File: config.mk
export PLATFORM = ihp-sg13g2
export DESIGN_NAME = inst_cache_sys
export DESIGN_NICKNAME = d
export VERILOG_FILES = /design/src/rtl/inst_cache_pkg.sv /design/src/rtl/inst_cache_array.sv /design/src/rtl/inst_cache_sys.sv
export SDC_FILE = /design/constraint.sdc
export NUM_CORES = 2
export LEC_CHECK = 0
export BUFFER_PORTS_ARGS = -buffer_cell sg13g2_buf_2
export CAP_MARGIN = 30
export CORE_ASPECT_RATIO = 0.6
export CORE_MARGIN = 30
export CORE_UTILIZATION = 50
export CTS_BUF_LIST = sg13g2_buf_8
export CTS_CLUSTER_SIZE = 4
export DETAILED_ROUTE_END_ITERATION = 8
export MAX_ROUTING_LAYER = Metal4
export PLACE_DENSITY = 0.67
export SETUP_SLACK_MARGIN = 0.5
export SYNTH_ARGS = -nofsm -noshare
export SYNTH_HDL_FRONTEND = slang
export SYNTH_MEMORY_MAX_BITS = 65536
export SYNTH_SLANG_ARGS = --single-unit
File: constraint.sdc
create_clock -name CLK -period 2.75 [get_ports CLK]
set_input_delay 0.55 -clock CLK [delete_from_list [all_inputs] [get_ports CLK]]
set_output_delay 0.55 -clock CLK [all_outputs]
set_load 0.005 [all_outputs]
File: src/rtl/inst_cache_pkg.sv
// Shared types, constants and address-field helpers for the direct-mapped instruction cache.
package inst_cache_pkg;

  localparam int unsigned DEF_NUM_LINES  = 32;
  localparam int unsigned DEF_LINE_WORDS = 4;
  localparam logic [31:0] NOP_INSTR      = 32'h0000_0013;

  localparam int unsigned OFF_W = $clog2(DEF_LINE_WORDS);
  localparam int unsigned IDX_W = $clog2(DEF_NUM_LINES);
  localparam int unsigned TAG_W = 30 - OFF_W - IDX_W;

  typedef enum logic [0:0] {
    ST_IDLE   = 1'b0,
    ST_REFILL = 1'b1
  } state_e;

  // Byte address layout: {tag, index, offset, 2'b00}.
  function automatic int unsigned off_lsb();
    return 2;
  endfunction

  function automatic int unsigned idx_lsb(input int unsigned off_w);
    return 2 + off_w;
  endfunction

  function automatic int unsigned tag_lsb(input int unsigned off_w, input int unsigned idx_w);
    return 2 + off_w + idx_w;
  endfunction

  function automatic logic [31:0] line_base(input logic [31:0] pc, input int unsigned off_w);
    return pc & ~((32'd1 << (off_w + 2)) - 32'd1);
  endfunction

endpackage

File: src/rtl/inst_cache_array.sv
// Valid/tag/data storage for the instruction cache: combinational read, beat write, line validate, flush-all.
module inst_cache_array
  import inst_cache_pkg::*;
#(
  parameter int unsigned NUM_LINES  = DEF_NUM_LINES,
  parameter int unsigned LINE_WORDS = DEF_LINE_WORDS,
  parameter int unsigned OFF_BITS   = $clog2(LINE_WORDS),
  parameter int unsigned IDX_BITS   = $clog2(NUM_LINES),
  parameter int unsigned TAG_BITS   = 30 - OFF_BITS - IDX_BITS
) (
  input  logic                clk_i,
  input  logic                rst_i,
  input  logic [IDX_BITS-1:0] rd_idx_i,
  input  logic [OFF_BITS-1:0] rd_off_i,
  output logic [31:0]         rd_word_o,
  output logic [TAG_BITS-1:0] rd_tag_o,
  output logic                rd_valid_o,
  input  logic                wr_en_i,
  input  logic [IDX_BITS-1:0] wr_idx_i,
  input  logic [OFF_BITS-1:0] wr_off_i,
  input  logic [31:0]         wr_data_i,
  input  logic                val_en_i,
  input  logic [IDX_BITS-1:0] val_idx_i,
  input  logic [TAG_BITS-1:0] val_tag_i,
  input  logic                flush_i
);

  logic [NUM_LINES-1:0] valid_q;
  logic [TAG_BITS-1:0]  tag_q  [NUM_LINES];
  logic [31:0]          data_q [NUM_LINES][LINE_WORDS];

  always_ff @(posedge clk_i or posedge rst_i) begin
    if (rst_i) begin
      valid_q <= '0;
    end else if (flush_i) begin
      valid_q <= '0;
    end else if (val_en_i) begin
      valid_q[val_idx_i] <= 1'b1;
    end
  end

  // NOTE: tag and data arrays carry no reset; the valid bits alone decide whether their contents are used.
  always_ff @(posedge clk_i) begin
    if (wr_en_i) begin
      data_q[wr_idx_i][wr_off_i] <= wr_data_i;
    end
    if (val_en_i) begin
      tag_q[val_idx_i] <= val_tag_i;
    end
  end

  assign rd_word_o  = data_q[rd_idx_i][rd_off_i];
  assign rd_tag_o   = tag_q[rd_idx_i];
  assign rd_valid_o = valid_q[rd_idx_i];

endmodule

File: src/rtl/inst_cache_sys.sv
// Direct-mapped read-only instruction cache: same-cycle hits, stalled beat-wise line refill on a miss.
module inst_cache_sys
  import inst_cache_pkg::*;
#(
  parameter int unsigned NUM_LINES  = DEF_NUM_LINES,
  parameter int unsigned LINE_WORDS = DEF_LINE_WORDS,
  parameter logic [31:0] NOP_WORD   = NOP_INSTR
) (
  input  logic        CLK,
  input  logic        RST,
  input  logic [31:0] PC,
  input  logic        Flush,
  output logic [31:0] Instr,
  output logic        Stall,
  output logic        MemReq,
  output logic [31:0] MemAddr,
  input  logic        MemValid,
  input  logic [31:0] MemData
);

  localparam int unsigned OFF_BITS = $clog2(LINE_WORDS);
  localparam int unsigned IDX_BITS = $clog2(NUM_LINES);
  localparam int unsigned OFF_LSB  = off_lsb();
  localparam int unsigned IDX_LSB  = idx_lsb(OFF_BITS);
  localparam int unsigned TAG_LSB  = tag_lsb(OFF_BITS, IDX_BITS);
  localparam int unsigned TAG_BITS = 32 - TAG_LSB;

  localparam logic [OFF_BITS-1:0] LAST_BEAT = OFF_BITS'(LINE_WORDS - 1);
  localparam logic [OFF_BITS-1:0] BEAT_ONE  = OFF_BITS'(1);

  state_e              state_q;
  logic [OFF_BITS-1:0] beat_q;
  logic [31:0]         addr_q;
  logic                flush_pend_q;

  logic [OFF_BITS-1:0] pc_off;
  logic [IDX_BITS-1:0] pc_idx;
  logic [TAG_BITS-1:0] pc_tag;
  logic [IDX_BITS-1:0] fill_idx;
  logic [TAG_BITS-1:0] fill_tag;
  logic                unused_pc_bits;

  logic [31:0]         rd_word;
  logic [TAG_BITS-1:0] rd_tag;
  logic                rd_valid;
  logic                hit;
  logic                refilling;
  logic                beat_accept;
  logic                last_beat;
  logic                val_en;

  assign pc_off         = PC[OFF_LSB +: OFF_BITS];
  assign pc_idx         = PC[IDX_LSB +: IDX_BITS];
  assign pc_tag         = PC[TAG_LSB +: TAG_BITS];
  assign unused_pc_bits = ^PC[OFF_LSB-1:0];

  // The refill targets the latched line, never the live PC.
  assign fill_idx = addr_q[IDX_LSB +: IDX_BITS];
  assign fill_tag = addr_q[TAG_LSB +: TAG_BITS];

  assign refilling   = (state_q == ST_REFILL);
  assign beat_accept = refilling && MemValid;
  assign last_beat   = (beat_q == LAST_BEAT);
  assign val_en      = beat_accept && last_beat && !flush_pend_q && !Flush;

  inst_cache_array #(
    .NUM_LINES (NUM_LINES),
    .LINE_WORDS(LINE_WORDS),
    .OFF_BITS  (OFF_BITS),
    .IDX_BITS  (IDX_BITS),
    .TAG_BITS  (TAG_BITS)
  ) u_array (
    .clk_i     (CLK),
    .rst_i     (RST),
    .rd_idx_i  (pc_idx),
    .rd_off_i  (pc_off),
    .rd_word_o (rd_word),
    .rd_tag_o  (rd_tag),
    .rd_valid_o(rd_valid),
    .wr_en_i   (beat_accept),
    .wr_idx_i  (fill_idx),
    .wr_off_i  (beat_q),
    .wr_data_i (MemData),
    .val_en_i  (val_en),
    .val_idx_i (fill_idx),
    .val_tag_i (fill_tag),
    .flush_i   (Flush)
  );

  assign hit = rd_valid && (rd_tag == pc_tag);

  always_ff @(posedge CLK or posedge RST) begin
    if (RST) begin
      state_q      <= ST_IDLE;
      beat_q       <= '0;
      addr_q       <= '0;
      flush_pend_q <= 1'b0;
    end else begin
      case (state_q)
        ST_IDLE: begin
          if (!hit) begin
            state_q <= ST_REFILL;
            addr_q  <= line_base(PC, OFF_BITS);
          end
        end
        ST_REFILL: begin
          if (Flush) begin
            flush_pend_q <= 1'b1;
          end
          if (MemValid) begin
            if (last_beat) begin
              state_q      <= ST_IDLE;
              beat_q       <= '0;
              flush_pend_q <= 1'b0;
            end else begin
              beat_q <= beat_q + BEAT_ONE;
            end
          end
        end
        default: state_q <= ST_IDLE;
      endcase
    end
  end

  assign Stall   = refilling || !hit;
  assign Instr   = Stall ? NOP_WORD : rd_word;
  assign MemReq  = refilling;
  assign MemAddr = addr_q;

endmodule

File: ihp-sg13g2_excerpts/config.mk
# Excerpt of ihp-sg13g2/config.mk
# A value set with ?= is a default, which the design's own settings replace.
export DONT_USE_CELLS += \
sg13g2_lgcp_1 \
sg13g2_sighold \
sg13g2_slgcp_1 \
sg13g2_dfrbp_2
export IO_PLACER_V ?= Metal2
export IO_PLACER_H ?= Metal3
export MIN_ROUTING_LAYER    ?= Metal2
export MAX_ROUTING_LAYER    ?= Metal5
File: ihp-sg13g2_excerpts/tech.lef
# Excerpt of ihp-sg13g2/lef/sg13g2_tech.lef
LAYER Metal1
  TYPE ROUTING ;
  DIRECTION HORIZONTAL ;
  PITCH 0.42 ;
  WIDTH 0.16 ;
END Metal1
LAYER Metal2
  TYPE ROUTING ;
  DIRECTION VERTICAL ;
  PITCH 0.48 ;
  WIDTH 0.20 ;
END Metal2
LAYER Metal3
  TYPE ROUTING ;
  DIRECTION HORIZONTAL ;
  PITCH 0.42 ;
  WIDTH 0.20 ;
END Metal3
LAYER Metal4
  TYPE ROUTING ;
  DIRECTION VERTICAL ;
  PITCH 0.48 ;
  WIDTH 0.20 ;
END Metal4
LAYER Metal5
  TYPE ROUTING ;
  DIRECTION HORIZONTAL ;
  PITCH 0.42 ;
  WIDTH 0.20 ;
END Metal5
# Excerpt of ihp-sg13g2/lef/sg13g2_stdcell.lef
SITE CoreSite
  CLASS CORE ;
  SIZE 0.48 BY 3.78 ;
END CoreSite
File: ihp-sg13g2_excerpts/setRC.tcl
# Excerpt of ihp-sg13g2/setRC.tcl
# Resistance in kohm and capacitance in pF, per um of wire. Final timing uses extracted values instead.
set_layer_rc -layer Metal2 -resistance 2.53519E-03 -capacitance 1.69121E-04
set_layer_rc -layer Metal3 -resistance 1.54329E-03 -capacitance 1.82832E-04
set_layer_rc -layer Metal4 -resistance 6.31424E-04 -capacitance 1.66454E-04
set_layer_rc -layer Metal5 -resistance 6.84051E-04 -capacitance 8.57431E-05
set_wire_rc -signal -resistance 2.07259E-03 -capacitance 1.73072E-04
set_wire_rc -clock -resistance 2.48603E-03 -capacitance 1.44812E-04
File: ihp-sg13g2_excerpts/cells.lib
/* Parts of the Liberty data used for synthesis and timing (excerpt, values as in the source). It
   holds, for a selection of cell families, the type with the most total area after synthesis. It
   also covers part of the worst setup path after synthesis. Some of that path's arcs have their
   delay table, in full. Everything else is left out. */
/* ihp-sg13g2/lib/sg13g2_stdcell_typ_1p20V_25C.lib */
library (sg13g2_stdcell_typ_1p20V_25C) {
  delay_model : table_lookup;
  capacitive_load_unit (1,pf);
  leakage_power_unit : "1pW";
  time_unit : "1ns";
  voltage_unit : "1V";
  nom_temperature : 25;
  nom_voltage : 1.2;
  operating_conditions (sg13g2_stdcell_typ_1p20V_25C) {
    process : 1;
    temperature : 25;
    voltage : 1.2;
  }
  lu_table_template (TIMING_DELAY_7x7ds1) {
    variable_1 : input_net_transition;
    variable_2 : total_output_net_capacitance;
  }
  cell (sg13g2_buf_1) {
    area : 7.2576;
    cell_leakage_power : 110.317;
    pin (X) {
      direction : "output";
      function : "A";
      max_capacitance : 0.3;
    }
    pin (A) {
      direction : "input";
      capacitance : 0.00226339;
    }
  }
  cell (sg13g2_buf_2) {
    area : 9.072;
    pin (X) {
      direction : "output";
      function : "A";
      max_capacitance : 0.6;
      timing () {
        related_pin : "A";
        timing_sense : positive_unate;
        timing_type : combinational;
        cell_rise (TIMING_DELAY_7x7ds1) {
          index_1 ("0.0186, 0.0966, 0.174, 0.3294, 0.6408, 1.263, 2.5074");
          index_2 ("0.001, 0.0468, 0.078, 0.1296, 0.216, 0.36, 0.6");
          values ( \
            "0.0560683, 0.126202, 0.169967, 0.241918, 0.362315, 0.562233, 0.895548", \
            "0.0935084, 0.164723, 0.20844, 0.280341, 0.400506, 0.601202, 0.934418", \
            "0.117733, 0.190429, 0.234213, 0.306203, 0.42641, 0.626761, 0.960431", \
            "0.152792, 0.229717, 0.272788, 0.344359, 0.46425, 0.664215, 0.997503", \
            "0.200937, 0.287749, 0.330368, 0.401223, 0.520785, 0.719891, 1.05289", \
            "0.26609, 0.368462, 0.411913, 0.48229, 0.601108, 0.800279, 1.13212", \
            "0.354724, 0.48041, 0.528316, 0.600564, 0.719995, 0.917843, 1.24889" \
          );
        }
      }
    }
    pin (A) {
      direction : "input";
      capacitance : 0.00261926;
    }
  }
  cell (sg13g2_dfrbpq_1) {
    area : 48.9888;
    cell_leakage_power : 510.516;
    pin (Q) {
      direction : "output";
      function : "IQ";
      max_capacitance : 0.3;
    }
    pin (CLK) {
      direction : "input";
      capacitance : 0.00276968;
    }
    pin (D) {
      direction : "input";
      capacitance : 0.00141962;
    }
    pin (RESET_B) {
      direction : "input";
      capacitance : 0.00508666;
    }
    ff (IQ,IQN) {
      clear : "RESET_B'";
      clocked_on : "CLK";
      next_state : "D";
    }
  }
  cell (sg13g2_mux2_1) {
    area : 18.144;
    cell_leakage_power : 246.339;
    pin (X) {
      direction : "output";
      function : "(!S*A0)+(S*A1)";
      max_capacitance : 0.3;
      timing () {
        related_pin : "A1";
        timing_sense : positive_unate;
        timing_type : combinational;
        cell_fall (TIMING_DELAY_7x7ds1) {
          index_1 ("0.0186, 0.0966, 0.174, 0.3294, 0.6408, 1.263, 2.5074");
          index_2 ("0.001, 0.0234, 0.039, 0.0648, 0.108, 0.18, 0.3");
          values ( \
            "0.0969935, 0.171768, 0.209285, 0.267736, 0.364094, 0.52397, 0.790293", \
            "0.128675, 0.204437, 0.242149, 0.300674, 0.397011, 0.557194, 0.823168", \
            "0.152699, 0.230586, 0.268573, 0.327502, 0.423945, 0.58401, 0.850178", \
            "0.188545, 0.271794, 0.310339, 0.370033, 0.467021, 0.627078, 0.893433", \
            "0.239042, 0.332715, 0.372456, 0.432614, 0.529993, 0.690466, 0.957403", \
            "0.306832, 0.41617, 0.459313, 0.521213, 0.618894, 0.779639, 1.04617", \
            "0.400154, 0.532625, 0.581955, 0.649399, 0.748703, 0.910653, 1.17651" \
          );
        }
      }
    }
    pin (A0) {
      direction : "input";
      capacitance : 0.00278055;
    }
    pin (A1) {
      direction : "input";
      capacitance : 0.00288461;
    }
    pin (S) {
      direction : "input";
      capacitance : 0.00505031;
    }
  }
  cell (sg13g2_nor2_1) {
    area : 7.2576;
    cell_leakage_power : 82.9235;
    pin (Y) {
      direction : "output";
      function : "!(A+B)";
      max_capacitance : 0.3;
    }
    pin (A) {
      direction : "input";
      capacitance : 0.00304068;
    }
    pin (B) {
      direction : "input";
      capacitance : 0.00291906;
    }
  }
}
* Word level (Yosys, flattened, before mapping)
Memories as Yosys holds them, arrays and structs flattened.
Cells that the tools add are included.
** Word-level totals
- Input bits :: 68
- Memories :: 2
- Flip-flop bits (word level) :: 64
- Output and inout port bits :: 66
- Word-level logic and storage cells :: 59
- RAM bits :: 4832
** Memory list
- u_array.data_q :: depth 32, bits a word 128, read ports 1, clocked after memory_dff 0, write ports 1, line inst_cache_array.sv:30 : logic [31:0] data_q [NUM_LINES][LINE_WORDS];
- u_array.tag_q :: depth 32, bits a word 23, read ports 1, clocked after memory_dff 0, write ports 1, line inst_cache_array.sv:29 : logic [TAG_BITS-1:0] tag_q [NUM_LINES];
** Operators by class
- $lt $le $gt $ge :: 6
- Equal/unequal tests :: 2
- Reductions and logical operators :: 14
- $add $sub $neg :: 1
- Mux-type cells :: 24
- Bitwise logic cells :: 5
** Operators with widths (count)
- $mux 32 :: 6
- $mux 128 :: 1
- $bmux 32 s2 :: 1
- $demux 32 s2 :: 1
- $or 32x32->32 :: 1
- $eq 23x23->1 :: 1
- $lt 5x6->1 const B :: 2
- $mux 1 :: 11
- $logic_and 1x1->1 :: 7
- $ge 3x3->1 const B :: 2
- $not 2->3 :: 2
- $bmux 1 s5 :: 1
- $demux 1 s5 :: 1
- $ge 5x1->1 const B :: 1
- $reduce_and 2->1 :: 2
- $logic_not 1->1 :: 3
- $lt 3x1->1 const B :: 1
- $add 2x1->2 const B :: 1
- $eq 2x2->1 const B :: 1
- $mux 2 :: 1
- $not 1->1 :: 2
- $pmux 1 s2 :: 1
- $reduce_bool 2->1 :: 1
- $logic_or 1x1->1 :: 1

* Logic depth before layout (Yosys ltp)
- Word-level depth :: 7
- Mapped depth :: 15
- Mapped depth without buffers :: 9

* Hierarchy
A second synthesis with hierarchy kept.
** Unflattened totals
- Cell total of the unflattened synthesis :: 14781
- Area total of the unflattened synthesis :: 423651.9 um2
** By module, submodules not included
- inst_cache_array :: instances 1, seq. area each 238281.5 um2, cells each 14631, area each 420471.2 um2
- inst_cache_sys :: instances 1, seq. area each 1567.6 um2, cells each 150, area each 3180.6 um2

* Least setup slack after synthesis
OpenSTA, ideal clock, no wires.
- Kind :: in2out
- Start point :: input PC[6]
- End point :: output Instr[1]
- Required time :: 2200 ps
- Arrival time :: 2210 ps
- Path slack :: -10 ps
- Cell stages on the path :: 12
- Buffers on the path :: 7
- Cell sequence :: buf_16 buf_16 buf_8 buf_4 buf_4 buf_4 buf_2 mux4_1 mux4_1 mux2_1 mux4_1 or2_1
** Between the ends
- Word-level cells in the longest chain between the ends :: 6
- Elaborated cells between the ends (all ways) :: 12
- Classes of those cells :: eq/ne (1); mux (6); reduce/logical (3); memory (2)
** RTL lines
- from (decl) :: line inst_cache_sys.sv:11 : input logic [31:0] PC,
- $mem_v2 32x23 / $bmux 1 s5 (equally long branches)
- $eq 23x23->1 / $mux 1 (equally long branches) :: line inst_cache_sys.sv:90, inst_cache_array.sv:54
- $logic_and 1x1->1 :: line inst_cache_sys.sv:90 : assign hit = rd_valid && (rd_tag == pc_tag);
- $logic_not 1->1 :: line inst_cache_sys.sv:125 : assign Stall = refilling || !hit;
- $logic_or 1x1->1 :: line inst_cache_sys.sv:125
- $mux 32 * :: line inst_cache_sys.sv:126 : assign Instr = Stall ? NOP_WORD : rd_word;
- to (decl) :: line inst_cache_sys.sv:13 : output logic [31:0] Instr,
Every way passes the cells marked *; elsewhere a longest branch is shown, timed or not. The select of a mux whose other input is x is not followed.

* Final worst setup path
- Start point :: input PC[6]
- End point :: output Instr[15]
Same word-level chain as after synthesis.

* The excerpt's cells in the synthesized netlist
** Instances and area
- dfrbpq_1 :: count 4896, total area 239849.2 um2
- mux2_1 :: count 5048, total area 91590.9 um2
- buf_1 :: count 927, total area 6727.8 um2
- buf_2 :: count 576, total area 5225.5 um2
- nor2_1 :: count 214, total area 1553.1 um2
- types not in the excerpt (33) :: count 2201, total area 64408.6 um2
- total :: count 13862, total area 409355.0 um2

* Worst setup path after synthesis, arc by arc
OpenSTA, ideal clock, no wires.
** Launch
- Kind :: in2out
- Arrival at the input port :: 0.5500 ns
** Arc by arc
- buf_16 :: arc A->X, edges rise->rise, slew at the input 0.0000 ns, fanout 6, load 0.0868 pF, cell delay 0.0639 ns, output arrival 0.6139 ns
- buf_16 :: arc A->X, edges rise->rise, slew at the input 0.0346 ns, fanout 10, load 0.0913 pF, cell delay 0.0816 ns, output arrival 0.6956 ns
- buf_8 :: arc A->X, edges rise->rise, slew at the input 0.0370 ns, fanout 10, load 0.0549 pF, cell delay 0.0860 ns, output arrival 0.7815 ns
- buf_4 :: arc A->X, edges rise->rise, slew at the input 0.0411 ns, fanout 10, load 0.0428 pF, cell delay 0.1172 ns, output arrival 0.8987 ns
- buf_4 :: arc A->X, edges rise->rise, slew at the input 0.0594 ns, fanout 7, load 0.0234 pF, cell delay 0.1111 ns, output arrival 1.0098 ns
- buf_4 :: arc A->X, edges rise->rise, slew at the input 0.0419 ns, fanout 8, load 0.0452 pF, cell delay 0.1196 ns, output arrival 1.1294 ns
- buf_2 :: arc A->X, edges rise->rise, slew at the input 0.0617 ns, fanout 10, load 0.0983 pF, cell delay 0.2195 ns, output arrival 1.3489 ns
- mux4_1 :: arc S0->X, edges rise->fall, slew at the input 0.2082 ns, fanout 1, load 0.0028 pF, cell delay 0.2744 ns, output arrival 1.6233 ns
- mux4_1 :: arc A3->X, edges fall->fall, slew at the input 0.0406 ns, fanout 1, load 0.0028 pF, cell delay 0.1869 ns, output arrival 1.8102 ns
- mux2_1 :: arc A1->X, edges fall->fall, slew at the input 0.0404 ns, fanout 1, load 0.0028 pF, cell delay 0.1119 ns, output arrival 1.9221 ns
- mux4_1 :: arc A3->X, edges fall->fall, slew at the input 0.0351 ns, fanout 1, load 0.0022 pF, cell delay 0.1826 ns, output arrival 2.1047 ns
- or2_1 :: arc B->X, edges fall->fall, slew at the input 0.0385 ns, fanout 1, load 0.0050 pF, cell delay 0.1058 ns, output arrival 2.2105 ns
** At the end point
- Arrival time :: 2.2105 ns
- Required time :: 2.2000 ns
- Path slack :: -0.0105 ns

==> metrics <==
status complete, but fails checks; violated checks max-fanout violations, negative setup slack; Avg Cell Area, Syn ~30 um2; Initial Util about 50%; Hold Vio Cnt, Final 0; Worst Max-Slew Pin Slew between 0.5 and 0.6 ns; CTS tree built; setup TNS -56.09 ns; WL Metal2 roughly 410,000 um; total wire length ~1,000,000 um; ys flop type dfrbpq_1; r2r worst-path depth 19; Synth warnings 1; routability cong. around 0.61; synth unique cells 38; drt first-iter violations 5,589; delay-heaviest family, CP buffers and inverters; routed wl Metal4 roughly 16,000 um; row cnt 185; DR vias about 130k; RSZ-0062 raised after global routing true; Critical Path Fanout Max 8; largest net degree at the start of global routing 17; Worst Hold Class in2reg; worst setup path start PC[6]; f_max approximately 240 MHz; clock skew ~0.039 ns; first-pass GRT wire length ~1,400,000 um; Via density just over 6; R2R Setup Slk -0.13 ns; max incr delay on CP ~0.4 ns; max-fanout violation count 11; cell count after synthesis 13,900; Worst path slowest cell nand4_1; gr usage total 18.0%; Die X about 1200 um; final non-filler cell total approximately 22,000; die area 934,000 um2; Cell Pwr Density between 400 and 500 nW/um2; clock-pin transition on the worst setup and hold timing paths around 0.020 ns; post-DP HPWL about 730,000 um; CP arrival approximately 3.7 ns; Peak VDD IR 0.0115 V; CP Cell Sequence buf_4 > buf_16 > buf_8 > buf_2 > buf_1 > mux4_1 > mux2_1 > nand2_1 > a221oi_1 > buf_2 > and4_2 > nand4_1 > buf_4 > or3_1 > buf_8 > buf_2 > buf_2 > nor2_1 > buf_2; placed cell count approximately 20,000; CTS buffer count approximately 1,600; post-synthesis sequential area ratio roughly three fifths; Rel. slew slack between 70% and 80%; slack of the critical path -1.46 ns; Slew Limit Fails 0; Reg-to-Reg End MemAddr[27]$_DFFE_PP0P_; overall power 228 mW; clock sink count between 4,000 and 5,000; DRC 0; initial antenna violation count 30; Leakage Power around 23,000 nW; I/O Buffers about 130; share of layout cells above drive strength 1 between 10% and 20%; drt pass-1 iters 5; post-route antenna net violation count 0; crit path kind in2out; GR Overflow Total 0; Min Hold Slack 0.207 ns; most frequent cells in the layout 5,048 x mux2_1, 4,892 x dfrbpq_1, 4,832 x tiehi; num ports 134; n_taps 0; Netlist Area Pre-Place just over 400,000 um2; Nets around 22,000; Reg2Reg Launch Point u_array.tag_q[21][3]$_DFFE_PP_; htree depth 8; Required @ worst endpoint around 2.2 ns; number of max-cap violations 0; DIE HEIGHT between 700 and 800 um; P&R area growth vs syn 22.5%; period utilisation layout 153%; Setup crit end Instr[15]; worst path bufs/invs 11; Final Setup Violations 62; DR WL Metal3 543,000 um; Yosys reg bits just under 5,000; Setup crit start kind primary input; Period minus WS final 4.21 ns; clock buffer depth 5; hold path start MemData[0]; Clock Latency Late Sink about 0.73 ns; WP depth 19; CP Capture Type output pin; Root Buffer buf_8; pre-CTS setup slack -2.02 ns; most used cell, CP buf_2; DR WL/cell around 44 um; vias in the first global route roughly 150k; commonest non-fill, non-tap cell in the layout mux2_1; Core Box Area roughly 800,000 um2
## power by group
part	total, mW	switching, mW	internal [mW]
sequential	132	7.37	124
combinational	29.9	11.3	18.6
clock	66.3	23.6	42.7
total	228	42.2	186
## cells by family (layout without fill, tap and decap cells)
group / Yosys count / in the layout / share of synthesized area, %
AND/OR/NAND/NOR: 598 / 598 / 1.22
AO/OA/AOI/OAI: 150 / 150 / 0.361
other: 2 / 4889 / 0.00355
flip-flops: 4896 / 4896 / 58.6
multiplexers: 6512 / 6512 / 36.0
XOR/XNOR: 23 / 23 / 0.0816
buffers and inverters: 1681 / 4809 / 3.74
## per-stage QoR
stage / util (%) / area, um2
2_1_floorplan: - / 446000
3_3_place_gp: 56.6 / 462000
3_5_place_dp: 56.6 / 462000
4_1_cts: 61.3 / 501000
5_1_grt: 61.4 / 501000
6_report: 61.4 / 502000
## sequential cells by signal (all words and copies together) (netlist names)
| signal | cells |
|---|---|
| beat_q | 2 |
| u_array.valid_q | 32 |
| MemAddr | 28 |
| u_array.tag_q | 736 |
| MemReq | 1 |
| flush_pend_q | 1 |
| u_array.data_q | 4096 |
## Yosys cell counts (27+ instances only)
cell type | count | area share (%)
mux2_1 | 5048 | 22
dfrbpq_1 | 4896 | 59
mux4_1 | 1464 | 14
buf_1 | 927 | 1.6
buf_2 | 576 | 1.3
nor2_1 | 214 | 0.38
nand2_1 | 102 | 0.18
buf_4 | 89 | 0.32
nand2b_1 | 73 | 0.16
a21oi_1 | 58 | 0.13
o21ai_1 | 54 | 0.12
buf_8 | 50 | 0.29
nor2b_1 | 47 | 0.10
nor3_1 | 35 | 0.078
and2_1 | 29 | 0.064
nor4_1 | 27 | 0.072
## worst register-to-register path, delay by kind of cell (launching register included)
| kind | cells | stage delay (ns) |
|---|---|---|
| buf+inv | 10 | 1.12 |
| mux | 2 | 0.41 |
| flops | 1 | 0.19 |
| compound gates | 1 | 0.10 |
| xor+xnor | 1 | 0.14 |
| simple gates | 5 | 0.78 |
## routing by layer
layer / share of wire [%] / global-route usage (%)
Metal5: 0 / -
Metal4: 1.6 / 0.297
Metal3: 56 / 26.8
Metal2: 43 / 24.8
## how the worst min path moves through the flow
stage | cells past startpoint | slack (ns) | endpoint
finish | 2 | 0.21 | u_array.data_q[8][64]$_DFFE_PP_
floorplan | 2 | 0.27 | u_array.valid_q[11]$_DFFE_PP0P_
detailed placement | 2 | 0.29 | u_array.valid_q[27]$_DFFE_PP0P_
global route | 2 | -0.002 | u_array.data_q[7][4]$_DFFE_PP_
global placement | 2 | 0.29 | u_array.valid_q[15]$_DFFE_PP0P_
CTS | 2 | 0.005 | u_array.data_q[23][83]$_DFFE_PP_
## what timing repair did
| item | 4_1_cts | 5_1_grt |
|---|---|---|
| endpoints found under the setup margin | 197 | 419 |
| pin swaps | 14 | 6 |
| gates resized for setup | 61 | 47 |
| cloned | 0 | 0 |
| hold endpoints to repair | 26 | 2 |
| setup buffers | 10 | 5 |
| hold buffers | 25 | 2 |
## area by class of cell
cell class / count / area, um2
Antenna cell: 53 / 288
Clock buffer: 1605 / 37900
Clock inverter: 3 / 18.1
Fill cell: 37200 / 315000
Inverter: 23 / 147
Multi-Input combinational cell: 7283 / 154000
Sequential cell: 4896 / 240000
Tie cell: 4836 / 35100
Timing Repair Buffer: 3178 / 34000
(Power assumes the default switching activity.)
